This run uses the IHP SG13G2 PDK with a modified .lib file. The gates' delay, capacitance and power values were changed, so the results differ from those of the original IHP SG13G2. The other PDK files (.lef, .gds, wire RC) are unchanged.

===== src/rtl/hpdcache_mem_inval_queue_pkg.sv =====
// Shared types for the memory-side invalidation queue: cache-line number,
// transaction ID and the queue FSM state encoding.
package hpdcache_mem_inval_queue_pkg;
  localparam int unsigned HPDCACHE_NLINE_WIDTH       = 26;
  localparam int unsigned HPDCACHE_MEM_INVAL_ID_WIDTH = 4;

  typedef logic [HPDCACHE_NLINE_WIDTH-1:0]        hpdcache_nline_t;
  typedef logic [HPDCACHE_MEM_INVAL_ID_WIDTH-1:0] hpdcache_mem_inval_id_t;

  typedef enum logic [1:0] {
    QI_IDLE,
    QI_WAIT,
    QI_ACK
  } hpdcache_mem_inval_qstate_t;
endpackage


===== src/rtl/hpdcache_mem_inval_queue_if.sv =====
// Bundle of the memory-side invalidation port, the CMO handler request port
// and the acknowledgement return path. slave = queue side, master = driver.
interface hpdcache_mem_inval_queue_if
  import hpdcache_mem_inval_queue_pkg::*;
#(
  parameter int unsigned ID_WIDTH = HPDCACHE_MEM_INVAL_ID_WIDTH
);
  logic                mem_inval_valid_i;
  logic                mem_inval_ready_o;
  hpdcache_nline_t     mem_inval_nline_i;
  logic [ID_WIDTH-1:0] mem_inval_id_i;
  logic                cmo_req_valid_o;
  logic                cmo_req_ready_i;
  hpdcache_nline_t     cmo_req_nline_o;
  logic                cmo_req_mem_inval_o;
  logic                mem_inval_ack_valid_o;
  logic                mem_inval_ack_ready_i;
  logic [ID_WIDTH-1:0] mem_inval_ack_id_o;
  logic                pending_o;

  modport slave (
    input  mem_inval_valid_i, mem_inval_nline_i, mem_inval_id_i,
    input  cmo_req_ready_i, mem_inval_ack_ready_i,
    output mem_inval_ready_o, cmo_req_valid_o, cmo_req_nline_o,
    output cmo_req_mem_inval_o, mem_inval_ack_valid_o, mem_inval_ack_id_o,
    output pending_o
  );

  modport master (
    output mem_inval_valid_i, mem_inval_nline_i, mem_inval_id_i,
    output cmo_req_ready_i, mem_inval_ack_ready_i,
    input  mem_inval_ready_o, cmo_req_valid_o, cmo_req_nline_o,
    input  cmo_req_mem_inval_o, mem_inval_ack_valid_o, mem_inval_ack_id_o,
    input  pending_o
  );
endinterface


===== src/rtl/hpdcache_mem_inval_queue_fifo.sv =====
// Small power-of-two FIFO holding pending invalidations; full/empty come
// from the registered occupancy counter only.
module hpdcache_mem_inval_fifo #(
  parameter int unsigned DEPTH   = 4,
  parameter type         entry_t = logic
) (
  input  logic   clk_i,
  input  logic   rst_ni,
  input  logic   push_i,
  input  entry_t data_i,
  input  logic   pop_i,
  output entry_t head_o,
  output logic   full_o,
  output logic   empty_o
);
  localparam int unsigned PTR_W = $clog2(DEPTH);

  logic [PTR_W-1:0] wptr_q, rptr_q;
  logic [PTR_W:0]   count_q;
  entry_t           mem_q [DEPTH];
  logic             do_push, do_pop;

  assign full_o  = (count_q == (PTR_W+1)'(DEPTH));
  assign empty_o = (count_q == '0);
  // A pop never frees space for a push in the same cycle.
  assign do_push = push_i && !full_o;
  assign do_pop  = pop_i && !empty_o;
  assign head_o  = mem_q[rptr_q];

  always_ff @(posedge clk_i or negedge rst_ni) begin
    if (!rst_ni) begin
      wptr_q  <= '0;
      rptr_q  <= '0;
      count_q <= '0;
    end else begin
      if (do_push) wptr_q <= wptr_q + 1'b1;
      if (do_pop)  rptr_q <= rptr_q + 1'b1;
      case ({do_push, do_pop})
        2'b10:   count_q <= count_q + 1'b1;
        2'b01:   count_q <= count_q - 1'b1;
        default: count_q <= count_q;
      endcase
    end
  end

  always_ff @(posedge clk_i) begin
    if (do_push) mem_q[wptr_q] <= data_i;
  end
endmodule


===== src/rtl/hpdcache_mem_inval_queue.sv =====
// Buffers memory-side invalidations and issues them one at a time to the CMO
// handler, acknowledging each by ID once the handler returns to idle.
module hpdcache_mem_inval_queue
  import hpdcache_mem_inval_queue_pkg::*;
#(
  parameter int unsigned DEPTH    = 4,
  parameter int unsigned ID_WIDTH = HPDCACHE_MEM_INVAL_ID_WIDTH
) (
  input logic                         clk_i,
  input logic                         rst_ni,
  hpdcache_mem_inval_queue_if.slave   inval_if
);
  typedef logic [ID_WIDTH-1:0] mem_inval_id_t;
  typedef struct packed {
    hpdcache_nline_t nline;
    mem_inval_id_t   id;
  } entry_t;

  hpdcache_mem_inval_qstate_t state_q, state_d;
  entry_t head, in_entry, cur_q;
  logic   full, empty, pop;
  logic   req_valid, req_mem_inval, ack_valid;
  hpdcache_nline_t req_nline;

  assign in_entry = '{nline: inval_if.mem_inval_nline_i, id: inval_if.mem_inval_id_i};

  hpdcache_mem_inval_fifo #(
    .DEPTH   (DEPTH),
    .entry_t (entry_t)
  ) i_fifo (
    .clk_i   (clk_i),
    .rst_ni  (rst_ni),
    .push_i  (inval_if.mem_inval_valid_i),
    .data_i  (in_entry),
    .pop_i   (pop),
    .head_o  (head),
    .full_o  (full),
    .empty_o (empty)
  );

  always_ff @(posedge clk_i or negedge rst_ni) begin
    if (!rst_ni) state_q <= QI_IDLE;
    else         state_q <= state_d;
  end

  always_ff @(posedge clk_i) begin
    if (pop) cur_q <= head;
  end

  always_comb begin
    state_d       = state_q;
    pop           = 1'b0;
    req_valid     = 1'b0;
    req_mem_inval = 1'b0;
    req_nline     = cur_q.nline;
    ack_valid     = 1'b0;
    unique case (state_q)
      QI_IDLE: begin
        req_valid     = !empty;
        req_mem_inval = !empty;
        req_nline     = head.nline;
        if (!empty && inval_if.cmo_req_ready_i) begin
          pop     = 1'b1;
          state_d = QI_WAIT;
        end
      end
      // Ready is only sampled from the cycle after the handshake on.
      QI_WAIT: begin
        req_mem_inval = 1'b1;
        if (inval_if.cmo_req_ready_i) state_d = QI_ACK;
      end
      QI_ACK: begin
        ack_valid = 1'b1;
        if (inval_if.mem_inval_ack_ready_i) state_d = QI_IDLE;
      end
      default: state_d = QI_IDLE;
    endcase
  end

  assign inval_if.mem_inval_ready_o     = !full;
  assign inval_if.cmo_req_valid_o       = req_valid;
  assign inval_if.cmo_req_nline_o       = req_nline;
  assign inval_if.cmo_req_mem_inval_o   = req_mem_inval;
  assign inval_if.mem_inval_ack_valid_o = ack_valid;
  assign inval_if.mem_inval_ack_id_o    = cur_q.id;
  assign inval_if.pending_o             = !empty || (state_q != QI_IDLE);
endmodule

===== src/flat_wrapper.sv =====
// flat-port wrapper written by rule: the top's interface ports become plain ports
module hpdcache_mem_inval_queue_flat import hpdcache_mem_inval_queue_pkg::*;
#(
  parameter int unsigned DEPTH    = 4,
  parameter int unsigned ID_WIDTH = HPDCACHE_MEM_INVAL_ID_WIDTH
)
  (clk_i, rst_ni, inval_if_mem_inval_valid_i, inval_if_mem_inval_nline_i, inval_if_mem_inval_id_i, inval_if_cmo_req_ready_i, inval_if_mem_inval_ack_ready_i, inval_if_mem_inval_ready_o, inval_if_cmo_req_valid_o, inval_if_cmo_req_nline_o, inval_if_cmo_req_mem_inval_o, inval_if_mem_inval_ack_valid_o, inval_if_mem_inval_ack_id_o, inval_if_pending_o);
  hpdcache_mem_inval_queue_if #(.ID_WIDTH(ID_WIDTH)) inval_if_i ();
  input logic clk_i;
  input logic rst_ni;
  input wire logic [$bits(inval_if_i.mem_inval_valid_i)-1:0] inval_if_mem_inval_valid_i;
  input wire logic [$bits(inval_if_i.mem_inval_nline_i)-1:0] inval_if_mem_inval_nline_i;
  input wire logic [$bits(inval_if_i.mem_inval_id_i)-1:0] inval_if_mem_inval_id_i;
  input wire logic [$bits(inval_if_i.cmo_req_ready_i)-1:0] inval_if_cmo_req_ready_i;
  input wire logic [$bits(inval_if_i.mem_inval_ack_ready_i)-1:0] inval_if_mem_inval_ack_ready_i;
  output wire logic [$bits(inval_if_i.mem_inval_ready_o)-1:0] inval_if_mem_inval_ready_o;
  output wire logic [$bits(inval_if_i.cmo_req_valid_o)-1:0] inval_if_cmo_req_valid_o;
  output wire logic [$bits(inval_if_i.cmo_req_nline_o)-1:0] inval_if_cmo_req_nline_o;
  output wire logic [$bits(inval_if_i.cmo_req_mem_inval_o)-1:0] inval_if_cmo_req_mem_inval_o;
  output wire logic [$bits(inval_if_i.mem_inval_ack_valid_o)-1:0] inval_if_mem_inval_ack_valid_o;
  output wire logic [$bits(inval_if_i.mem_inval_ack_id_o)-1:0] inval_if_mem_inval_ack_id_o;
  output wire logic [$bits(inval_if_i.pending_o)-1:0] inval_if_pending_o;
  assign inval_if_i.mem_inval_valid_i = inval_if_mem_inval_valid_i;
  assign inval_if_i.mem_inval_nline_i = inval_if_mem_inval_nline_i;
  assign inval_if_i.mem_inval_id_i = inval_if_mem_inval_id_i;
  assign inval_if_i.cmo_req_ready_i = inval_if_cmo_req_ready_i;
  assign inval_if_i.mem_inval_ack_ready_i = inval_if_mem_inval_ack_ready_i;
  assign inval_if_mem_inval_ready_o = inval_if_i.mem_inval_ready_o;
  assign inval_if_cmo_req_valid_o = inval_if_i.cmo_req_valid_o;
  assign inval_if_cmo_req_nline_o = inval_if_i.cmo_req_nline_o;
  assign inval_if_cmo_req_mem_inval_o = inval_if_i.cmo_req_mem_inval_o;
  assign inval_if_mem_inval_ack_valid_o = inval_if_i.mem_inval_ack_valid_o;
  assign inval_if_mem_inval_ack_id_o = inval_if_i.mem_inval_ack_id_o;
  assign inval_if_pending_o = inval_if_i.pending_o;
  hpdcache_mem_inval_queue #(.DEPTH(DEPTH), .ID_WIDTH(ID_WIDTH)) u_core (.clk_i(clk_i), .rst_ni(rst_ni), .inval_if(inval_if_i));
endmodule

===== config.mk =====
export PLATFORM = ihp-sg13g2
export DESIGN_NAME = hpdcache_mem_inval_queue_flat
export DESIGN_NICKNAME = d
export VERILOG_FILES = /design/src/rtl/hpdcache_mem_inval_queue_pkg.sv /design/src/rtl/hpdcache_mem_inval_queue_if.sv /design/src/rtl/hpdcache_mem_inval_queue_fifo.sv /design/src/rtl/hpdcache_mem_inval_queue.sv /design/src/flat_wrapper.sv
export SDC_FILE = /design/constraint.sdc
export NUM_CORES = 1
export LEC_CHECK = 0
export BUFFER_PORTS_ARGS = -buffer_cell sg13g2_buf_4
export CORE_AREA = 18 18 264 145
export CTS_CLUSTER_DIAMETER = 120
export DETAILED_ROUTE_END_ITERATION = 16
export DIE_AREA = 0 0 282 163
export GPL_ROUTABILITY_DRIVEN = 0
export LIB_FILES = /design/modified/sg13g2_stdcell_typ_1p20V_25C.lib
export SYNTH_ARGS = -nofsm -noshare
export SYNTH_HDL_FRONTEND = slang
export SYNTH_HIERARCHICAL = 1
export SYNTH_SLANG_ARGS = --single-unit
export TNS_END_PERCENT = 30

===== constraint.sdc =====
create_clock -name clk_i -period 3.65 [get_ports clk_i]
set_input_delay 0 -clock clk_i [delete_from_list [all_inputs] [get_ports clk_i]]
set_output_delay 0 -clock clk_i [all_outputs]
set_load 0.005 [all_outputs]

===== ihp-sg13g2_excerpts/config.mk =====
# Excerpt of ihp-sg13g2/config.mk
# A value set with ?= is a default, which the design's own settings replace.
export DONT_USE_CELLS += \
sg13g2_lgcp_1 \
sg13g2_sighold \
sg13g2_slgcp_1 \
sg13g2_dfrbp_2
export IO_PLACER_V ?= Metal2
export IO_PLACER_H ?= Metal3
export MIN_ROUTING_LAYER    ?= Metal2
export MAX_ROUTING_LAYER    ?= Metal5

===== ihp-sg13g2_excerpts/tech.lef =====
# Excerpt of ihp-sg13g2/lef/sg13g2_tech.lef
LAYER Metal2
  TYPE ROUTING ;
  DIRECTION VERTICAL ;
  PITCH 0.48 ;
  WIDTH 0.20 ;
END Metal2
LAYER Metal3
  TYPE ROUTING ;
  DIRECTION HORIZONTAL ;
  PITCH 0.42 ;
  WIDTH 0.20 ;
END Metal3
LAYER Metal4
  TYPE ROUTING ;
  DIRECTION VERTICAL ;
  PITCH 0.48 ;
  WIDTH 0.20 ;
END Metal4
LAYER Metal5
  TYPE ROUTING ;
  DIRECTION HORIZONTAL ;
  PITCH 0.42 ;
  WIDTH 0.20 ;
END Metal5
# Excerpt of ihp-sg13g2/lef/sg13g2_stdcell.lef
SITE CoreSite
  CLASS CORE ;
  SIZE 0.48 BY 3.78 ;
END CoreSite

===== ihp-sg13g2_excerpts/setRC.tcl =====
# Excerpt of ihp-sg13g2/setRC.tcl
# kohm/um and pF/um, for estimates until the routed wires are extracted.
set_layer_rc -layer Metal2 -resistance 2.53519E-03 -capacitance 1.69121E-04
set_layer_rc -layer Metal3 -resistance 1.54329E-03 -capacitance 1.82832E-04
set_layer_rc -layer Metal4 -resistance 6.31424E-04 -capacitance 1.66454E-04
set_layer_rc -layer Metal5 -resistance 6.84051E-04 -capacitance 8.57431E-05
set_wire_rc -signal -resistance 2.07259E-03 -capacitance 1.73072E-04
set_wire_rc -clock -resistance 2.48603E-03 -capacitance 1.44812E-04

===== ihp-sg13g2_excerpts/modified/cells.lib =====
/* Modified .lib (not the original IHP SG13G2 values) */
/* An excerpt, not the whole library; the values are the modified ones that the flow read. It holds,
   for a selection of cell families, the type with the most instances after synthesis (run 1). Some
   cells of the worst setup path after synthesis (run 1) are included. Delay tables are given for
   some arcs of that path, cut to the rows and columns near its slews and loads. Of an arc's
   conditions, only those that set its delay on the path are kept. The other tables are samples, cut
   to their first index points. Other cells, attributes and tables are omitted. */
/* /design/modified/sg13g2_stdcell_typ_1p20V_25C.lib (modified) */
library (sg13g2_stdcell_typ_1p20V_25C) {
  delay_model : table_lookup;
  capacitive_load_unit (1,pf);
  leakage_power_unit : "1pW";
  time_unit : "1ns";
  voltage_unit : "1V";
  nom_voltage : 1.2;
  power_lut_template (POWER_7x7ds1) {
    variable_1 : input_transition_time;
    variable_2 : total_output_net_capacitance;
  }
  lu_table_template (TIMING_DELAY_7x7ds1) {
    variable_1 : input_net_transition;
    variable_2 : total_output_net_capacitance;
  }
  power_lut_template (passive_POWER_7x1ds1) {
    variable_1 : input_transition_time;
  }
  cell (sg13g2_a21oi_1) {
    area : 9.072;
    cell_leakage_power : 106.464;
    pin (Y) {
      direction : "output";
      function : "!((A1*A2)+B1)";
      timing () {
        related_pin : "A1";
        timing_sense : negative_unate;
        timing_type : combinational;
        cell_rise (TIMING_DELAY_7x7ds1) {
          index_1 ("0.0186, 0.0966, 0.174");
          index_2 ("0.001, 0.0234, 0.039");
          values ( \
            "0.0530085, 0.201934, 0.303672", \
            "0.082092, 0.238613, 0.340829", \
            "0.0980124, 0.269451, 0.372968" \
          );
        }
      }
    }
    pin (A1) {
      direction : "input";
      capacitance : 0.0022303;
      rise_capacitance : 0.00220958;
      fall_capacitance : 0.00225102;
    }
    pin (A2) {
      direction : "input";
      capacitance : 0.00225662;
      rise_capacitance : 0.00229091;
      fall_capacitance : 0.00222234;
    }
    pin (B1) {
      direction : "input";
      capacitance : 0.00212993;
      rise_capacitance : 0.00218211;
      fall_capacitance : 0.00207776;
    }
  }
  cell (sg13g2_and2_1) {
    area : 9.072;
    cell_leakage_power : 111.464;
    pin (X) {
      direction : "output";
      function : "(A*B)";
      timing () {
        related_pin : "A";
        timing_sense : positive_unate;
        timing_type : combinational;
        cell_rise (TIMING_DELAY_7x7ds1) {
          index_1 ("0.0186, 0.0966, 0.174");
          index_2 ("0.001, 0.0234, 0.039");
          values ( \
            "0.0550269, 0.112118, 0.148392", \
            "0.0817444, 0.139643, 0.175854", \
            "0.0992771, 0.157862, 0.19426" \
          );
        }
      }
    }
    pin (A) {
      direction : "input";
      capacitance : 0.00213575;
      rise_capacitance : 0.00213727;
      fall_capacitance : 0.00213422;
    }
    pin (B) {
      direction : "input";
      capacitance : 0.00213034;
      rise_capacitance : 0.00217518;
      fall_capacitance : 0.0020855;
    }
  }
  cell (sg13g2_buf_8) {
    area : 23.5872;
    cell_leakage_power : 519.518;
    pin (X) {
      direction : "output";
      function : "A";
      timing () {
        related_pin : "A";
        timing_sense : positive_unate;
        timing_type : combinational;
        cell_rise (TIMING_DELAY_7x7ds1) {
          index_1 ("0.0186, 0.0966");
          index_2 ("0.001, 0.1872");
          values ( \
            "0.0541943, 0.12485", \
            "0.0908681, 0.162664" \
          );
        }
      }
      internal_power () {
        related_pin : "A";
        rise_power (POWER_7x7ds1) {
          index_1 ("0.0186, 0.0966, 0.174");
          index_2 ("0.001, 0.1872, 0.312");
          values ( \
            "0.0236198, 0.0263212, 0.0264579", \
            "0.0231546, 0.0250238, 0.0256701", \
            "0.0234453, 0.0246326, 0.0247802" \
          );
        }
      }
    }
    pin (A) {
      direction : "input";
      capacitance : 0.00599605;
      rise_capacitance : 0.0060962;
      fall_capacitance : 0.0058959;
    }
  }
  cell (sg13g2_dfrbpq_1) {
    area : 48.9888;
    cell_leakage_power : 515.621;
    pin (Q) {
      direction : "output";
      function : "IQ";
      timing () {
        related_pin : "CLK";
        timing_sense : non_unate;
        timing_type : rising_edge;
        cell_fall (TIMING_DELAY_7x7ds1) {
          index_1 ("0.0186, 0.0966, 0.174");
          index_2 ("0.001, 0.0234");
          values ( \
            "0.132685, 0.179841", \
            "0.165029, 0.212294", \
            "0.186772, 0.234012" \
          );
        }
      }
    }
    pin (CLK) {
      direction : "input";
      capacitance : 0.00218805;
      rise_capacitance : 0.00234579;
      fall_capacitance : 0.00200402;
      internal_power () {
        rise_power (passive_POWER_7x1ds1) {
          index_1 ("0.0186, 0.0966, 0.174");
          values ( \
            "0.00983165, 0.00948784, 0.00951134" \
          );
        }
      }
    }
    pin (D) {
      direction : "input";
      capacitance : 0.0011215;
      rise_capacitance : 0.00111353;
      fall_capacitance : 0.00112948;
    }
    pin (RESET_B) {
      direction : "input";
      capacitance : 0.00401846;
      rise_capacitance : 0.00402631;
      fall_capacitance : 0.00401192;
    }
    ff (IQ,IQN) {
      clear : "RESET_B'";
      clocked_on : "CLK";
      next_state : "D";
    }
  }
  cell (sg13g2_inv_1) {
    area : 5.4432;
    cell_leakage_power : 40.9521;
    pin (Y) {
      direction : "output";
      function : "!(A)";
      timing () {
        related_pin : "A";
        timing_sense : negative_unate;
        timing_type : combinational;
        cell_fall (TIMING_DELAY_7x7ds1) {
          index_1 ("0.0186, 0.0966");
          index_2 ("0.001, 0.0234, 0.039");
          values ( \
            "0.028235, 0.10245, 0.151383", \
            "0.0563516, 0.167347, 0.220784" \
          );
        }
      }
    }
    pin (A) {
      direction : "input";
      capacitance : 0.00260938;
      rise_capacitance : 0.00265647;
      fall_capacitance : 0.0025623;
    }
  }
  cell (sg13g2_mux2_1) {
    area : 18.144;
    cell_leakage_power : 214.315;
    pin (X) {
      direction : "output";
      function : "(!S*A0)+(S*A1)";
      timing () {
        related_pin : "A0";
        timing_sense : positive_unate;
        timing_type : combinational;
        cell_rise (TIMING_DELAY_7x7ds1) {
          index_1 ("0.0186, 0.0966");
          index_2 ("0.001, 0.0234, 0.039");
          values ( \
            "0.100314, 0.189982, 0.246345", \
            "0.145406, 0.235497, 0.291982" \
          );
        }
      }
      internal_power () {
        related_pin : "S";
        rise_power (POWER_7x7ds1) {
          index_1 ("0.0186, 0.0966");
          index_2 ("0.001, 0.0234");
          values ( \
            "0.00544606, 0.00567442", \
            "0.00539126, 0.00560804" \
          );
        }
      }
    }
    pin (A0) {
      direction : "input";
      capacitance : 0.00269713;
      rise_capacitance : 0.00273832;
      fall_capacitance : 0.00265594;
    }
    pin (A1) {
      direction : "input";
      capacitance : 0.00279807;
      rise_capacitance : 0.00283909;
      fall_capacitance : 0.00275705;
    }
    pin (S) {
      direction : "input";
      capacitance : 0.0048988;
      rise_capacitance : 0.00494369;
      fall_capacitance : 0.00485391;
    }
  }
  cell (sg13g2_nand2_1) {
    area : 7.2576;
    cell_leakage_power : 77.9958;
    pin (Y) {
      direction : "output";
      function : "!(A*B)";
      timing () {
        related_pin : "B";
        timing_sense : negative_unate;
        timing_type : combinational;
        cell_fall (TIMING_DELAY_7x7ds1) {
          index_1 ("0.0186, 0.0966, 0.174");
          index_2 ("0.001, 0.0234");
          values ( \
            "0.0413719, 0.151247", \
            "0.0704394, 0.194771", \
            "0.087286, 0.231704" \
          );
        }
      }
    }
    pin (A) {
      direction : "input";
      capacitance : 0.00204901;
      rise_capacitance : 0.00207862;
      fall_capacitance : 0.0020194;
    }
    pin (B) {
      direction : "input";
      capacitance : 0.00211447;
      rise_capacitance : 0.00219818;
      fall_capacitance : 0.00203074;
    }
  }
  cell (sg13g2_nor3_1) {
    area : 9.072;
    cell_leakage_power : 77.969;
    pin (Y) {
      direction : "output";
      function : "!(A+B+C)";
      timing () {
        related_pin : "A";
        timing_sense : negative_unate;
        timing_type : combinational;
        cell_rise (TIMING_DELAY_7x7ds1) {
          index_1 ("0.0186, 0.0966");
          index_2 ("0.001, 0.0234");
          values ( \
            "0.0813726, 0.292138", \
            "0.10848, 0.321163" \
          );
        }
      }
    }
    pin (A) {
      direction : "input";
      capacitance : 0.0027701;
      rise_capacitance : 0.00273252;
      fall_capacitance : 0.00280767;
    }
    pin (B) {
      direction : "input";
      capacitance : 0.00278048;
      rise_capacitance : 0.00277164;
      fall_capacitance : 0.00278933;
    }
    pin (C) {
      direction : "input";
      capacitance : 0.00266686;
      rise_capacitance : 0.00273809;
      fall_capacitance : 0.00259563;
    }
  }
  cell (sg13g2_o21ai_1) {
    area : 9.072;
    cell_leakage_power : 96.2464;
    pin (Y) {
      direction : "output";
      function : "!((A1+A2)*B1)";
      timing () {
        related_pin : "B1";
        timing_sense : negative_unate;
        timing_type : combinational;
        when : "(!A1 * A2)";
        cell_rise (TIMING_DELAY_7x7ds1) {
          index_1 ("0.0186, 0.0966");
          index_2 ("0.001, 0.0234");
          values ( \
            "0.0332884, 0.131906", \
            "0.0634898, 0.187015" \
          );
        }
      }
    }
    pin (A1) {
      direction : "input";
      capacitance : 0.00276467;
      rise_capacitance : 0.00284063;
      fall_capacitance : 0.00268871;
    }
    pin (A2) {
      direction : "input";
      capacitance : 0.00273929;
      rise_capacitance : 0.00289258;
      fall_capacitance : 0.002586;
    }
    pin (B1) {
      direction : "input";
      capacitance : 0.0026319;
      rise_capacitance : 0.00270569;
      fall_capacitance : 0.0025581;
    }
  }
  cell (sg13g2_tiehi) {
    area : 7.2576;
    cell_leakage_power : 29.6137;
    pin (L_HI) {
      direction : "output";
      function : "1";
    }
  }
  cell (sg13g2_xor2_1) {
    area : 14.5152;
    cell_leakage_power : 184.817;
    pin (X) {
      direction : "output";
      function : "(A^B)";
      timing () {
        related_pin : "A";
        timing_sense : non_unate;
        timing_type : combinational;
        cell_rise (TIMING_DELAY_7x7ds1) {
          index_1 ("0.0186, 0.0966, 0.174");
          index_2 ("0.001, 0.0234");
          values ( \
            "0.0581389, 0.18876", \
            "0.0864662, 0.221529", \
            "0.103801, 0.249114" \
          );
        }
      }
    }
    pin (A) {
      direction : "input";
      capacitance : 0.00448131;
      rise_capacitance : 0.00453465;
      fall_capacitance : 0.00442797;
    }
    pin (B) {
      direction : "input";
      capacitance : 0.00400578;
      rise_capacitance : 0.00406908;
      fall_capacitance : 0.00394247;
    }
  }
}

Results with the modified .lib:
# Word-level counts from Yosys, hierarchy flattened
# Memories as Yosys holds them, arrays and structs flattened.
# Cells that the tools add are included.
dict set report word_totals {
  ff_bits 39
  ramBits 120
  input_bits 35
  out_inout_bits 35
  wordCells 43
  n_memories 1
}
# memory depth width read_ports rd_ports_with_merged_regs write_ports line
set memory_table {}
lappend memory_table {u_core.i_fifo.mem_q 4 30 1 0 1 hpdcache_mem_inval_queue_fifo.sv:20} ;# entry_t mem_q [DEPTH];
dict set report classes {
  addsub 4
  eq_ne 8
  n_mux 13
  n_reduce_logical 11
}
# cell n
set ops {}
lappend ops {{two-way mux 26 bit} 1}
lappend ops {{two-way mux 1 bit} 6}
lappend ops {{two-way mux 2 bit} 3}
lappend ops {{one-hot mux 2 bit (3 select lines)} 1}
lappend ops {{one-hot mux 3 bit (2 select lines)} 1}
lappend ops {{adder 2 x 1 -> 2 bit, second input constant} 2}
lappend ops {{== test 2 x 1 -> 1 bit, second input constant} 2}
lappend ops {{== test 2 bit, second input constant} 2}
lappend ops {{!= test 2 bit, second input constant} 2}
lappend ops {{nonzero test 2 bit} 2}
lappend ops {{adder 3 x 1 -> 3 bit, second input constant} 1}
lappend ops {{== test 3 bit, second input constant} 1}
lappend ops {{logical AND 1 bit} 3}
lappend ops {{logical NOT 3 bit} 1}
lappend ops {{AND reduction 3 bit} 1}
lappend ops {{subtractor 3 x 1 -> 3 bit, second input constant} 1}
lappend ops {{logical NOT 1 bit} 2}
lappend ops {{logical NOT 2 bit} 1}
lappend ops {{!= test 2 x 1 -> 1 bit, second input constant} 1}
lappend ops {{one-hot mux 1 bit (2 select lines)} 1}
lappend ops {{logical OR 1 bit} 1}

# Longest topological paths before layout
# Gate-level depths: netlist (run 1).
dict set report depth {
  depth_word 8
  mapped_depth 11
  depth_no_buf 7
}

# Cells and area by module
# Netlist (run 1), hierarchy kept.
# module instances cells_per_inst area_each_um2 seq_area_each_um2
set by_module_without_submodules {}
lappend by_module_without_submodules {hpdcache_mem_inval_fifo 1 346 10587.0 6221.6}
lappend by_module_without_submodules {hpdcache_mem_inval_queue 1 115 2875.8 1567.6}

# Worst setup path after synthesis (run 1)
# No wires, ideal clock.
dict set report synth_path {
  kind {register to register}
  startpoint {register u_core.i_fifo.count_q[0]}
  endpoint {register u_core.i_fifo.count_q[1]}
  setup_time_ns 0.103
  arrival_ns 1.261
  t_required_ns 3.547
  path_slack_ns 2.285
  stages_incl_launch_ff 12
  n_path_buf 4
  period_less_slack_ns 1.365
  path_cell_list {dfrbpq_1 > buf_16 > nor3_1 > nand3b_1 > buf_2 > buf_8 > inv_1 > buf_1 > nor2b_1 > nand2_1 > o21ai_1 > mux2_1}
}
dict set report synth_via {
  elab_chain_len 8
  elab_cells_between_ends 15
  cone_classes {add/sub: 2; eq/ne: 3; mux: 3; reduce/logical: 7}
}
# item line
set synth_rtl {}
lappend synth_rtl {{start: declaration} hpdcache_mem_inval_queue_fifo.sv:19} ;# logic [PTR_W:0] count_q;
lappend synth_rtl {{start signal: assignment} hpdcache_mem_inval_queue_fifo.sv:39} ;# 2'b10: count_q <= count_q + 1'b1;
lappend synth_rtl {{start signal: assignment} hpdcache_mem_inval_queue_fifo.sv:40} ;# 2'b01: count_q <= count_q - 1'b1;
lappend synth_rtl {{start signal: assignment} hpdcache_mem_inval_queue_fifo.sv:41} ;# default: count_q <= count_q;
lappend synth_rtl {{logical NOT 3 bit (*)} hpdcache_mem_inval_queue_fifo.sv:24} ;# assign empty_o = (count_q == '0);
lappend synth_rtl {{net u_core.empty} hpdcache_mem_inval_queue.sv:21} ;# logic full, empty, pop;
lappend synth_rtl {{logical NOT 1 bit (*)} hpdcache_mem_inval_queue.sv:62} ;# if (!empty && inval_if.cmo_req_ready_i) begin
lappend synth_rtl {{logical AND 1 bit (*)} hpdcache_mem_inval_queue.sv:62}
lappend synth_rtl {{two-way mux 1 bit (*)} hpdcache_mem_inval_queue.sv:62}
lappend synth_rtl {{two-way mux 1 bit (*)} hpdcache_mem_inval_queue.sv:57} ;# unique case (state_q)
lappend synth_rtl {{net u_core.pop} hpdcache_mem_inval_queue.sv:21}
lappend synth_rtl {{logical AND 1 bit (*)} hpdcache_mem_inval_queue_fifo.sv:27} ;# assign do_pop = pop_i && !empty_o;
lappend synth_rtl {{== test 2 x 1 -> 1 bit / == test 2 bit (equally long branches)} hpdcache_mem_inval_queue_fifo.sv:38} ;# case ({do_push, do_pop})
lappend synth_rtl {{one-hot mux 3 bit (2 select lines) / nonzero test 2 bit (equally long branches)} n/a}
# The timed path passes the listed nets; every way through them passes the cells marked *.
# A chain may end at the register's enable or synchronous reset.

# Worst setup path after layout (run 1)
dict set report layout_path {
  startpoint {register u_core.i_fifo.count_q[1]}
  endpoint {register u_core.i_fifo.count_q[0]}
}
# The elaborated chain is that of the path after synthesis.

# Cells and area after synthesis (run 1), for the excerpt's cell types
# cell_type n area_um2
set synth_cell_usage {}
lappend synth_cell_usage {mux2_1 169 3066.3}
lappend synth_cell_usage {dfrbpq_1 159 7789.2}
lappend synth_cell_usage {buf_8 18 424.6}
lappend synth_cell_usage {nand2_1 7 50.8}
lappend synth_cell_usage {a21oi_1 5 45.4}
lappend synth_cell_usage {nor3_1 5 45.4}
lappend synth_cell_usage {inv_1 5 27.2}
lappend synth_cell_usage {xor2_1 3 43.5}
lappend synth_cell_usage {o21ai_1 3 27.2}
lappend synth_cell_usage {and2_1 2 18.1}
lappend synth_cell_usage {tiehi 2 14.5}
lappend synth_cell_usage {{other types (17)} 83 1910.6}
lappend synth_cell_usage {total 461 13462.8}

# Slew, load and delay along the worst setup path after synthesis (run 1)
# No wires, ideal clock.
dict set report synth_path_start {
  kind {register to register}
  launch_clk_at_ns 0.0000
}
# cell_type arc edges in_slew_ns load_cap_pF arc_delay_ns out_arrival_ns
set synth_arcs {}
lappend synth_arcs {dfrbpq_1 {CLK -> Q} {rise -> fall} 0.0000 0.0117 0.1476 0.1476}
lappend synth_arcs {buf_16 {A -> X} {fall -> fall} 0.0389 0.0269 0.0751 0.2226}
lappend synth_arcs {nor3_1 {A -> Y} {fall -> rise} 0.0211 0.0130 0.1950 0.4177}
lappend synth_arcs {nand3b_1 {A_N -> Y} {rise -> rise} 0.2106 0.0019 0.1407 0.5584}
lappend synth_arcs {buf_2 {A -> X} {rise -> rise} 0.0364 0.0232 0.0958 0.6542}
lappend synth_arcs {buf_8 {A -> X} {rise -> rise} 0.0569 0.0472 0.0899 0.7441}
lappend synth_arcs {inv_1 {A -> Y} {rise -> fall} 0.0370 0.0016 0.0370 0.7810}
lappend synth_arcs {buf_1 {A -> X} {fall -> fall} 0.0220 0.0211 0.1007 0.8817}
lappend synth_arcs {nor2b_1 {A -> Y} {fall -> rise} 0.0710 0.0089 0.1067 0.9884}
lappend synth_arcs {nand2_1 {B -> Y} {rise -> fall} 0.1050 0.0026 0.0811 1.0695}
lappend synth_arcs {o21ai_1 {B1 -> Y} {fall -> rise} 0.0439 0.0027 0.0514 1.1208}
lappend synth_arcs {mux2_1 {A0 -> X} {rise -> rise} 0.0869 0.0011 0.1402 1.2610}
dict set report synth_capture {
  arrival_ns 1.2610
  t_required_ns 3.5465
  path_slack_ns 2.2855
}

Results with the modified .lib:
==> results of run 1 <==
[area by class of cell]
cell class	count	share of cell area [%]
clock buffers	49	8.799
clock inverters	1	0.03184
inverters	5	0.1592
multi-input cells	254	28.44
flip-flops and latches	159	45.57
tie cells	150	6.369
repair buffers	139	10.64
[worst max-delay path: cells and delay by family (launching register included)]
| family | cells | cell delay [ns] |
|---|---|---|
| AO/OA/AOI/OAI | 1 | 0.12 |
| buffers and inverters | 1 | 0.38 |
| flip-flops | 1 | 0.22 |
| multiplexers | 1 | 0.23 |
| AND/OR/NAND/NOR | 4 | 0.78 |
[state kept, by name, indices dropped and copies added, names as in the netlist]
| register | flops |
|---|---|
| u_core/i_fifo/mem_q | 120 |
| u_core/i_fifo/rptr_q | 2 |
| u_core/inval_if.mem_inval_ack_id_o | 4 |
| u_core/i_fifo/count_q | 3 |
| u_core/i_fifo/wptr_q | 2 |
| u_core/cur_q | 26 |
| u_core/state_q | 2 |
[power groups by stage]
stage	clock network [mW]	registers [mW]	logic (mW)
after floorplan	0	3.38	1.34
after global placement	0	3.52	1.81
after detailed placement	0	3.55	1.84
after CTS	1.33	3.54	1.88
after global routing	1.41	3.60	2.05
final	1.30	3.53	1.82
[through the flow]
step | instance area [um2] | utilization (%) | std cells | hold WS [ns] | total power [mW]
6_report | 17090 | 55.76 | 757 | 0.2292 | 6.658
5_1_grt | 17090 | 55.76 | 757 | 0.2130 | 7.066
4_1_cts | 17090 | 55.76 | 757 | 0.2138 | 6.744
3_5_place_dp | 15030 | 49.02 | 673 | 0.1794 | 5.391
3_3_place_gp | 15030 | 49.02 | 673 | 0.1808 | 5.324
2_1_floorplan | 14540 | - | 609 | 0.08343 | 4.724
[layer usage]
layer   track usage [%]  routed length [um]
Metal5                0                   0
Metal2            15.73               11520
Metal3            11.92               11050
Metal4          0.06784                 174
[cells by family (layout without fill, tap and decap cells)]
family,after synthesis,in the layout,synth area share [%]
AOI/OAI and AO/OA,9,9,0.6334
xor gates and xnor gates,5,5,0.5391
buffers and inverters,46,194,5.930
DFF,159,159,57.86
muxes,209,209,32.75
other,2,150,0.1078
and+or+nand+nor,31,31,2.183
[path summary, 6_finish.rpt]
path / startpoint / endpoint / slack [ns] / depth (start not counted)
min in group clk_i: inval_if_mem_inval_nline_i[3] / u_core/i_fifo/mem_q[1][7] / 0.28 / 3
setup / recovery: u_core/i_fifo/count_q[1] / u_core/i_fifo/count_q[0] / 1.83 / 7
setup reg to reg: u_core/i_fifo/count_q[1] / u_core/i_fifo/count_q[0] / 1.83 / 7
hold reg to reg: u_core/state_q[1] / u_core/state_q[0] / 0.29 / 1
max in group asynchronous: rst_ni / u_core/state_q[0] / 3.24 / 3
hold / removal: rst_ni / u_core/i_fifo/rptr_q[0] / 0.23 / 2
[cells in the mapped netlist (2+ instances only)]
library cell,count
buf_16,4
nor3_1,5
tiehi,2
buf_2,7
buf_4,2
xnor2_1,2
a21oi_1,5
dfrbpq_1,159
buf_8,18
and2_1,2
nor2b_1,3
nand2_1,7
nand2b_1,3
xor2_1,3
nor2_2,2
o21ai_1,3
mux4_1,30
inv_1,5
mux2_2,10
buf_1,10
nor2_1,4
mux2_1,169
==> results.json, run 1 <==
{
  "cts.clk_slew.worst_paths_ns": 0.02,
  "power_density_nw_per_um2": 389.5,
  "pin_count": 70,
  "power_leakage_nw": 589.7,
  "die-area_um2": 45970,
  "hp-class": "primary input to async pin",
  "multi_input_area_um2": 4861,
  "antenna_found_initial": 0,
  "pwr-share-seq_pct": 53.0,
  "drtIter0Drc": 155,
  "path_cells": "nor3_1, nand3b_1, inv_1, mux2_1, nor2_1, nor3_1, a21o_1",
  "synthCells": 461,
  "drc": 0,
  "finalClockSkew_ns": 0.007162,
  "drt_wl_total_um": 22740,
  "rsz0062_at_grt": "false",
  "violations": "fanout limit",
  "mostFrequentLayoutCells": "169 x mux2_1, 159 x dfrbpq_1, 150 x tiehi, 69 x buf_4, 36 x buf_1",
  "tns_ns": 0,
  "pre_cts_ws_ns": 1.817,
  "crit_fanout": 8,
  "vias": 4297,
  "taps": 0,
  "crit_slowest_cell": "nand3b_1",
  "cts_setup_buffers": 0,
  "fp.dieW_um": 282,
  "arrival_ns": 2.03,
  "diodes": 0,
  "cts_buffers": 49,
  "fp-row-count": 33,
  "slew_headroom_pct": 78.75,
  "drive_gt1_share_pct": 17.44,
  "layout_commonest_cell": "mux2_1",
  "avgViaCountPerCell": 5.676,
  "wl_per_cell_um": 30.04,
  "core_area_um2": 30660,
  "die_height_um": 163,
  "critPathCaptureType": "flip-flop",
  "drt_pre_antenna_iters": 5,
  "start_kind": "flip-flop",
  "hold_buffers": 34,
  "grt_start_max_net_pins": 17,
  "yosysTopAreaCellShare_pct": 57.86,
  "timing.final.crit_share_pct": 49.96,
  "cts_resized": 0,
  "timing.max_cap.violations": 0,
  "fillerInstances": 1521,
  "fin_nets": 793,
  "tritoncts": "built",
  "pwr-share-comb_pct": 27.4,
  "dp_hpwl_um": 16950,
  "fin_ws_ns": 1.827,
  "ys_types": 28,
  "clock_latency_ns": 0.31,
  "cts-root-buf": "buf_8",
  "overflow": 0,
  "critPathMostFrequentCell": "nor3_1",
  "areaGrowthSynthToFinish_pct": 26.97,
  "fmax_ghz": 0.5484,
  "port_buffers": 69,
  "grt_pass1_vias": 4943,
  "grt_pass1_wl_um": 35730,
  "synthesis.area_um2": 13460,
  "seq_area_frac_synth_pct": 57.86,
  "drv_fanout": 1,
  "ys.flop_type": "dfrbpq_1",
  "hold_viol_final": 0,
  "syn_avg_cell_area_um2": 29.20,
  "ys_seq_elements": 159,
  "p_sw_mw": 1.628,
  "cp.required_ns": 3.86,
  "initial_utilization_pct": 43.92,
  "fin_crit_ns": 1.823,
  "maxSlewViolCount": 0,
  "grtUsageTotal_pct": 6.820,
  "yosys_warnings": 5,
  "yosys-top-cells-area": "dfrbpq_1 58%, mux2_1 23%, mux4_1 8.5%",
  "clockBufferDepth": 3,
  "p_int_mw": 5.029,
  "synth.largest_area_cell": "dfrbpq_1",
  "status": "finished with violations",
  "critPathMaxStageDelay_ns": 0.43,
  "cts_max_level": 5,
  "critPathKind": "flip-flop to flip-flop",
  "setup_viol": 0,
  "p_clk_share_pct": 19.6,
  "p_sw_share_pct": 24.46,
  "seq_area_um2": 7789,
  "worst_slew_pin_slew_ns": 0.5328,
  "ant_nets": 0,
  "clkSinkCount": 159,
  "ir_worst_vdd_v": 0.002682
}
Power figures use the tool's default switching activity.
==> run 2, diff against run 1 <==
--- a/config.mk
+++ b/config.mk
@@ -5,13 +5,15 @@
 export SDC_FILE = /design/constraint.sdc
 export NUM_CORES = 1
 export LEC_CHECK = 0
+export ABC_AREA = 1
 export BUFFER_PORTS_ARGS = -buffer_cell sg13g2_buf_4
-export CORE_AREA = 18 18 264 145
+export CORE_AREA = 18 18 272 149
 export CTS_CLUSTER_DIAMETER = 120
 export DETAILED_ROUTE_END_ITERATION = 16
-export DIE_AREA = 0 0 282 163
+export DIE_AREA = 0 0 290 167
 export GPL_ROUTABILITY_DRIVEN = 0
 export LIB_FILES = /design/modified/sg13g2_stdcell_typ_1p20V_25C.lib
+export PLACE_DENSITY = 0.67
 export SYNTH_ARGS = -nofsm -noshare
 export SYNTH_HDL_FRONTEND = slang
 export SYNTH_HIERARCHICAL = 1
==> constraint.sdc (replaced) <==
create_clock -name clk_i -period 1.6 [get_ports clk_i]
set_input_delay 0 -clock clk_i [delete_from_list [all_inputs] [get_ports clk_i]]
set_output_delay 0 -clock clk_i [all_outputs]
set_load 0.005 [all_outputs]
Results with the modified .lib:
==> results.json, run 2 <==
{
  "status": "finished with violations",
  "violations": "fanout limit",
  "critPathKind": "flip-flop to primary output",
  "tns_ns": 0,
  "arrival_ns": 1.46,
  "overflow": 0,
  "metal2_usage_pct": 17.15,
  "grt_pass1_vias": 7006,
  "port_buffers": 69,
  "maxSlewViolCount": 0,
  "mostFrequentLayoutCells": "180 x o21ai_1, 162 x nand2_1, 158 x dfrbpq_1, 150 x tiehi, 99 x inv_1",
  "r2r-start": "u_core/i_fifo/count_q[0]",
  "syn_avg_cell_area_um2": 15.76,
  "largest_reg_flops": 120,
  "crit_fanout": 7,
  "drc": 0,
  "drtIter0Drc": 346,
  "clock_latency_ns": 0.31,
  "fp-row-count": 34,
  "finalClockSkew_ns": 0.006216,
  "rrSetupSlack_ns": 0.16,
  "ys_top_cells_by_count": "180 x o21ai_1, 162 x nand2_1, 159 x dfrbpq_1",
  "yosysTopAreaCellShare_pct": 54.24,
  "timing.final.crit_share_pct": 91.05,
  "critPathMaxStageDelay_ns": 0.19,
  "timing.max_cap.violations": 0,
  "cts.clk_slew.worst_paths_ns": 0.02,
  "dp_hpwl_um": 21840,
  "hold_viol_final": 0,
  "critPathCaptureType": "primary output",
  "setup_viol": 0,
  "slew_headroom_pct": 85.84,
  "pin_count": 70,
  "taps": 0,
  "diodes": 0,
  "cp.required_ns": 1.60,
  "hp-class": "primary input to async pin",
  "yosys.cell_count.top_type": "o21ai_1",
  "drt_wl_total_um": 28250,
  "place_area_um2": 16150,
  "max_flop_register": "u_core/i_fifo/mem_q",
  "ys.flop_type": "dfrbpq_1",
  "clkSinkCount": 159,
  "ys_types": 24,
  "areaGrowthSynthToFinish_pct": 27.35,
  "synth.largest_area_cell": "dfrbpq_1",
  "vias": 6728,
  "synthesis.area_um2": 14360,
  "crit_slowest_cell": "dfrbpq_2",
  "initial_utilization_pct": 44.09,
  "worst_slew_pin_slew_ns": 0.3551,
  "seq_area_frac_synth_pct": 54.24,
  "layout_commonest_cell": "o21ai_1",
  "finalPower_mw": 14.89,
  "ys_seq_elements": 159,
  "drv_fanout": 1,
  "yosys_warnings": 5,
  "grtUsageTotal_pct": 7.860,
  "grt_start_max_net_pins": 17,
  "postLayoutCellArea_um2": 18290,
  "cts_max_level": 5,
  "ant_nets": 0,
  "cts-root-buf": "buf_8",
  "grt.busiest_layer": "Metal2",
  "regToRegEndpoint": "u_core/i_fifo/mem_q[2][2]",
  "power_leakage_nw": 603.6,
  "die_height_um": 167,
  "fmax_ghz": 0.6864,
  "wl_per_cell_um": 22.55,
  "antenna_found_initial": 0,
  "cts_buffers": 49,
  "path_cells": "buf_1, buf_2, buf_2, o21ai_1, o21ai_1, inv_1, a21oi_1, buf_4",
  "grt_pass1_wl_um": 45190,
  "fin_crit_ns": 1.457,
  "fin_nets": 1289,
  "tritoncts": "built",
  "start_kind": "flip-flop",
  "drive_gt1_share_pct": 12.93,
  "drt_pre_antenna_iters": 4,
  "die-area_um2": 48430,
  "ff2ff_path_depth": 8,
  "fp.dieW_um": 290,
  "clockBufferDepth": 3,
  "synthCells": 911,
  "whs_ns": 0.2010,
  "metal4_usage_pct": 0.01795,
  "ir_worst_vdd_v": 0.03417,
  "power_density_nw_per_um2": 814.4,
  "avgViaCountPerCell": 5.370,
  "rsz0062_at_grt": "false",
  "utilization_pct": 56.15,
  "metal3_usage_pct": 14.50,
  "yosys-top-cells-area": "dfrbpq_1 54%, o21ai_1 11%, nand2_1 8.2%",
  "core_area_um2": 32570
}
run 2: cell types whose count changed after synthesis, moves of 10 or more:
cell | before | now
a21oi_1 | 5 | 89
buf_1 | 10 | 32
inv_1 | 5 | 99
mux2_1 | 169 | 0
mux2_2 | 10 | 0
mux4_1 | 30 | 0
nand2_1 | 7 | 162
nand4_1 | 0 | 30
nor2_1 | 4 | 86
o21ai_1 | 3 | 180
run 2: layout make-up:
| cell class | count | area [um2] |
|---|---|---|
| clock buffers | 49 | 1504 |
| clock inverters | 1 | 5.443 |
| fillers | 1783 | 14280 |
| inverters | 100 | 551.6 |
| multi-input cells | 578 | 4915 |
| flip-flops and latches | 159 | 7791 |
| tie cells | 150 | 1089 |
| repair buffers | 216 | 2433 |
run 2: what timing repair did:
action	CTS	global route
endpoints found under the setup margin	0	28
endpoints found under the hold margin	118	0
hold buffers	34	0
resized for setup	0	14
setup buffers	0	5
run 2: power by group:
group	switching, mW	internal (mW)	total (mW)
logic	2.84	1.47	4.31
registers	0.565	7.01	7.57
clock network	1.12	1.89	3.01
total	4.53	10.4	14.9
run 2: worst max-delay path by stage:
stage	slack, ns	from	end	depth (start not counted)
3_5_place_dp	0.19	u_core/i_fifo/count_q[0]	u_core/i_fifo/mem_q[1][8]	9
2_1_floorplan	0.34	u_core/i_fifo/count_q[2]	u_core/i_fifo/count_q[2]	14
5_1_grt	0.002	u_core/i_fifo/rptr_q[0]	inval_if_cmo_req_nline_o[7]	8
3_3_place_gp	0.18	u_core/i_fifo/count_q[0]	u_core/i_fifo/mem_q[1][7]	9
6_report	0.14	u_core/i_fifo/rptr_q[0]	inval_if_cmo_req_nline_o[24]	8
4_1_cts	0.01	u_core/i_fifo/rptr_q[0]	inval_if_cmo_req_nline_o[23]	8
run 2: stage by stage:
step,worst slack [ns],instances
after global routing,0.002213,1253
after floorplan,0.3387,1059
after global placement,0.1846,1164
after detailed placement,0.1883,1164
after CTS,0.01367,1248
final,0.1432,1253
run 2: cells by family after synthesis:
logic type | after synthesis | share of synthesized area [%]
XOR/XNOR | 6 | 0.6064
AO/OA/AOI/OAI | 270 | 17.09
flip-flops | 159 | 54.24
other | 2 | 0.1011
buffers and inverters | 172 | 11.51
AND/OR/NAND/NOR | 302 | 16.45
run 2: critical path, delay by kind of cell, from the launching register on:
kind / cells / cell delay [ns]
buffers and inverters: 5 / 0.55
AO/OA/AOI/OAI: 3 / 0.40
flip-flops: 1 / 0.19
run 2: routing by layer:
layer / wire, um / vias up
Metal2: 13620 / 3037
Metal1: - / 3616
Metal5: 9 / -
Metal4: 239 / 4
Metal3: 14390 / 71
==> run 3, diff against run 2 <==
--- a/config.mk
+++ b/config.mk
@@ -13,7 +13,6 @@
 export DIE_AREA = 0 0 290 167
 export GPL_ROUTABILITY_DRIVEN = 0
 export LIB_FILES = /design/modified/sg13g2_stdcell_typ_1p20V_25C.lib
-export PLACE_DENSITY = 0.67
 export SYNTH_ARGS = -nofsm -noshare
 export SYNTH_HDL_FRONTEND = slang
 export SYNTH_HIERARCHICAL = 1
==> constraint.sdc (replaced) <==
create_clock -name clk_i -period 1.35 [get_ports clk_i]
set_input_delay 0 -clock clk_i [delete_from_list [all_inputs] [get_ports clk_i]]
set_output_delay 0 -clock clk_i [all_outputs]
set_load 0.005 [all_outputs]
Results with the modified .lib:
==> results.json, run 3 (synthesis gave the netlist of run 2 again) <==
{
  "core_area_um2": 32570,
  "dp_hpwl_um": 20520,
  "worst_slew_pin_slew_ns": 0.3923,
  "drc": 0,
  "pwr-share-comb_pct": 34.3,
  "clkSinkCount": 159,
  "grt_pass1_vias": 7051,
  "cts_max_level": 5,
  "drive_gt1_share_pct": 19.24,
  "utilization_pct": 60.21,
  "start_kind": "flip-flop",
  "areaGrowthSynthToFinish_pct": 36.56,
  "place_area_um2": 16270,
  "p_clk_share_pct": 18.7,
  "finalPower_mw": 19.04,
  "metal3_usage_pct": 13.49,
  "grt.busiest_layer": "Metal2",
  "grtUsageTotal_pct": 7.538,
  "mostFrequentLayoutCells": "180 x o21ai_1, 162 x nand2_1, 154 x dfrbpq_1, 150 x tiehi, 100 x buf_1",
  "antenna_found_initial": 0,
  "postLayoutCellArea_um2": 19610,
  "wl_per_cell_um": 21.56,
  "max_flop_register": "u_core/i_fifo/mem_q",
  "crit_family": "buffers and inverters",
  "fin_crit_ns": 1.372,
  "critPathKind": "flip-flop to flip-flop",
  "rsz0062_at_grt": "true",
  "cp_num_buf_inv": 9,
  "pre_cts_ws_ns": -0.03872,
  "cts-root-buf": "buf_8",
  "fp-row-count": 34,
  "drt_wl_total_um": 28360,
  "metal2_usage_pct": 16.97,
  "fin_ws_ns": -0.02207,
  "tritoncts": "built",
  "fillerInstances": 1708,
  "initial_utilization_pct": 44.09,
  "p_sw_mw": 5.767,
  "cts_buffers": 49,
  "cp.required_ns": 1.55,
  "drt_pre_antenna_iters": 4,
  "status": "finished with violations",
  "grt_start_max_net_pins": 17,
  "clock_latency_ns": 0.31,
  "timing.max_cap.violations": 0,
  "grt_pass1_wl_um": 43600,
  "largest_reg_flops": 120,
  "maxSlewViolCount": 0,
  "critPathMaxStageDelay_ns": 0.20,
  "p_int_mw": 13.27,
  "die_height_um": 167,
  "drv_fanout": 1,
  "p_sw_share_pct": 30.29,
  "metal4_usage_pct": 0.02693,
  "pin_count": 70,
  "power_density_nw_per_um2": 970.8,
  "diodes": 0,
  "critPathMostFrequentCell": "buf_1",
  "taps": 0,
  "port_buffers": 69,
  "whs_ns": 0.02244,
  "pwr-share-seq_pct": 46.9,
  "path_cells": "buf_8, buf_16, buf_16, o21ai_1, o21ai_1, buf_1, buf_1, buf_1, buf_1, buf_1, buf_1, nand4_1, nand2_1",
  "vias": 6855,
  "setup_viol": 4,
  "drtIter0Drc": 262,
  "cts.clk_slew.worst_paths_ns": 0.03,
  "fp.dieW_um": 290,
  "hold_viol_final": 0,
  "crit_slowest_cell": "dfrbpq_2",
  "hp-class": "primary input to flip-flop",
  "die-area_um2": 48430,
  "timing.final.crit_share_pct": 101.6,
  "power_leakage_nw": 584.5,
  "layout_commonest_cell": "o21ai_1",
  "critPathCaptureType": "flip-flop",
  "avgViaCountPerCell": 5.213,
  "violations": "fanout limit, setup timing",
  "ir_worst_vdd_v": 0.01041,
  "fin_nets": 1351,
  "slew_headroom_pct": 84.35,
  "fmax_ghz": 0.7288,
  "overflow": 0,
  "crit_fanout": 8,
  "arrival_ns": 1.58,
  "clockBufferDepth": 3,
  "ant_nets": 0,
  "finalClockSkew_ns": 0.006241
}
## run 3: cell count changes in the layout (fill, tap and decap cells not counted), sizes merged
| cell | delta |
|---|---|
| buf | +62 |
## run 3: what timing repair did
| action | CTS | global route |
|---|---|---|
| resized for setup | 48 | 91 |
| endpoints found under the setup margin | 29 | 72 |
| hold buffers | 34 | 0 |
| hold endpoints to repair | 125 | 0 |
| pin swaps | 12 | 25 |
| setup buffers | 32 | 30 |
## run 3: through the flow
stage	cells	setup TNS [ns]
3_5_place_dp	1177	-0.04454
5_1_grt	1315	-2.240
4_1_cts	1293	-0.08177
3_3_place_gp	1177	0
2_1_floorplan	1059	0
6_report	1315	-0.06790
## run 3: final timing paths
path,from,cells past startpoint,slack (ns),endpoint
hold / removal,inval_if_mem_inval_valid_i,4,0.02,u_core/i_fifo/wptr_q[0]
setup reg to reg,u_core/i_fifo/rptr_q[0],13,-0.02,u_core/cur_q[10]
max in group asynchronous,rst_ni,3,0.93,u_core/i_fifo/wptr_q[0]
min in group asynchronous,rst_ni,2,0.20,u_core/state_q[0]
hold reg to reg,u_core/i_fifo/count_q[0],1,0.25,u_core/i_fifo/count_q[0]
setup / recovery,u_core/i_fifo/rptr_q[0],13,-0.02,u_core/cur_q[10]
## run 3: power groups by stage
stage	registers (mW)	logic (mW)	clock network [mW]
2_1_floorplan	8.71	3.13	0
3_3_place_gp	8.90	4.87	0
3_5_place_dp	8.94	5.00	0
4_1_cts	8.92	5.63	3.60
5_1_grt	9.08	7.47	3.82
6_report	8.94	6.54	3.57
## run 3: area by class of cell
cell class | count | area, um2 | area share, %
flip-flops and latches | 159 | 7798 | 39.76
multi-input cells | 578 | 5082 | 25.91
repair buffers | 278 | 3554 | 18.12
clock buffers | 49 | 1504 | 7.670
tie cells | 150 | 1089 | 5.551
inverters | 100 | 578.8 | 2.951
clock inverters | 1 | 5.443 | 0.02775
## run 3: metal layers
metal	wire length (um)	share of wire [%]
Metal2	14300	50
Metal3	13420	47
Metal4	620	2.2
Metal5	7	0.025
## run 3: worst min-delay path, delay by kind of cell
family / cells / cell delay (ns)
xor gates and xnor gates: 1 / 0.07
and+or+nand+nor: 1 / 0.05
buffers and inverters: 2 / 0.17
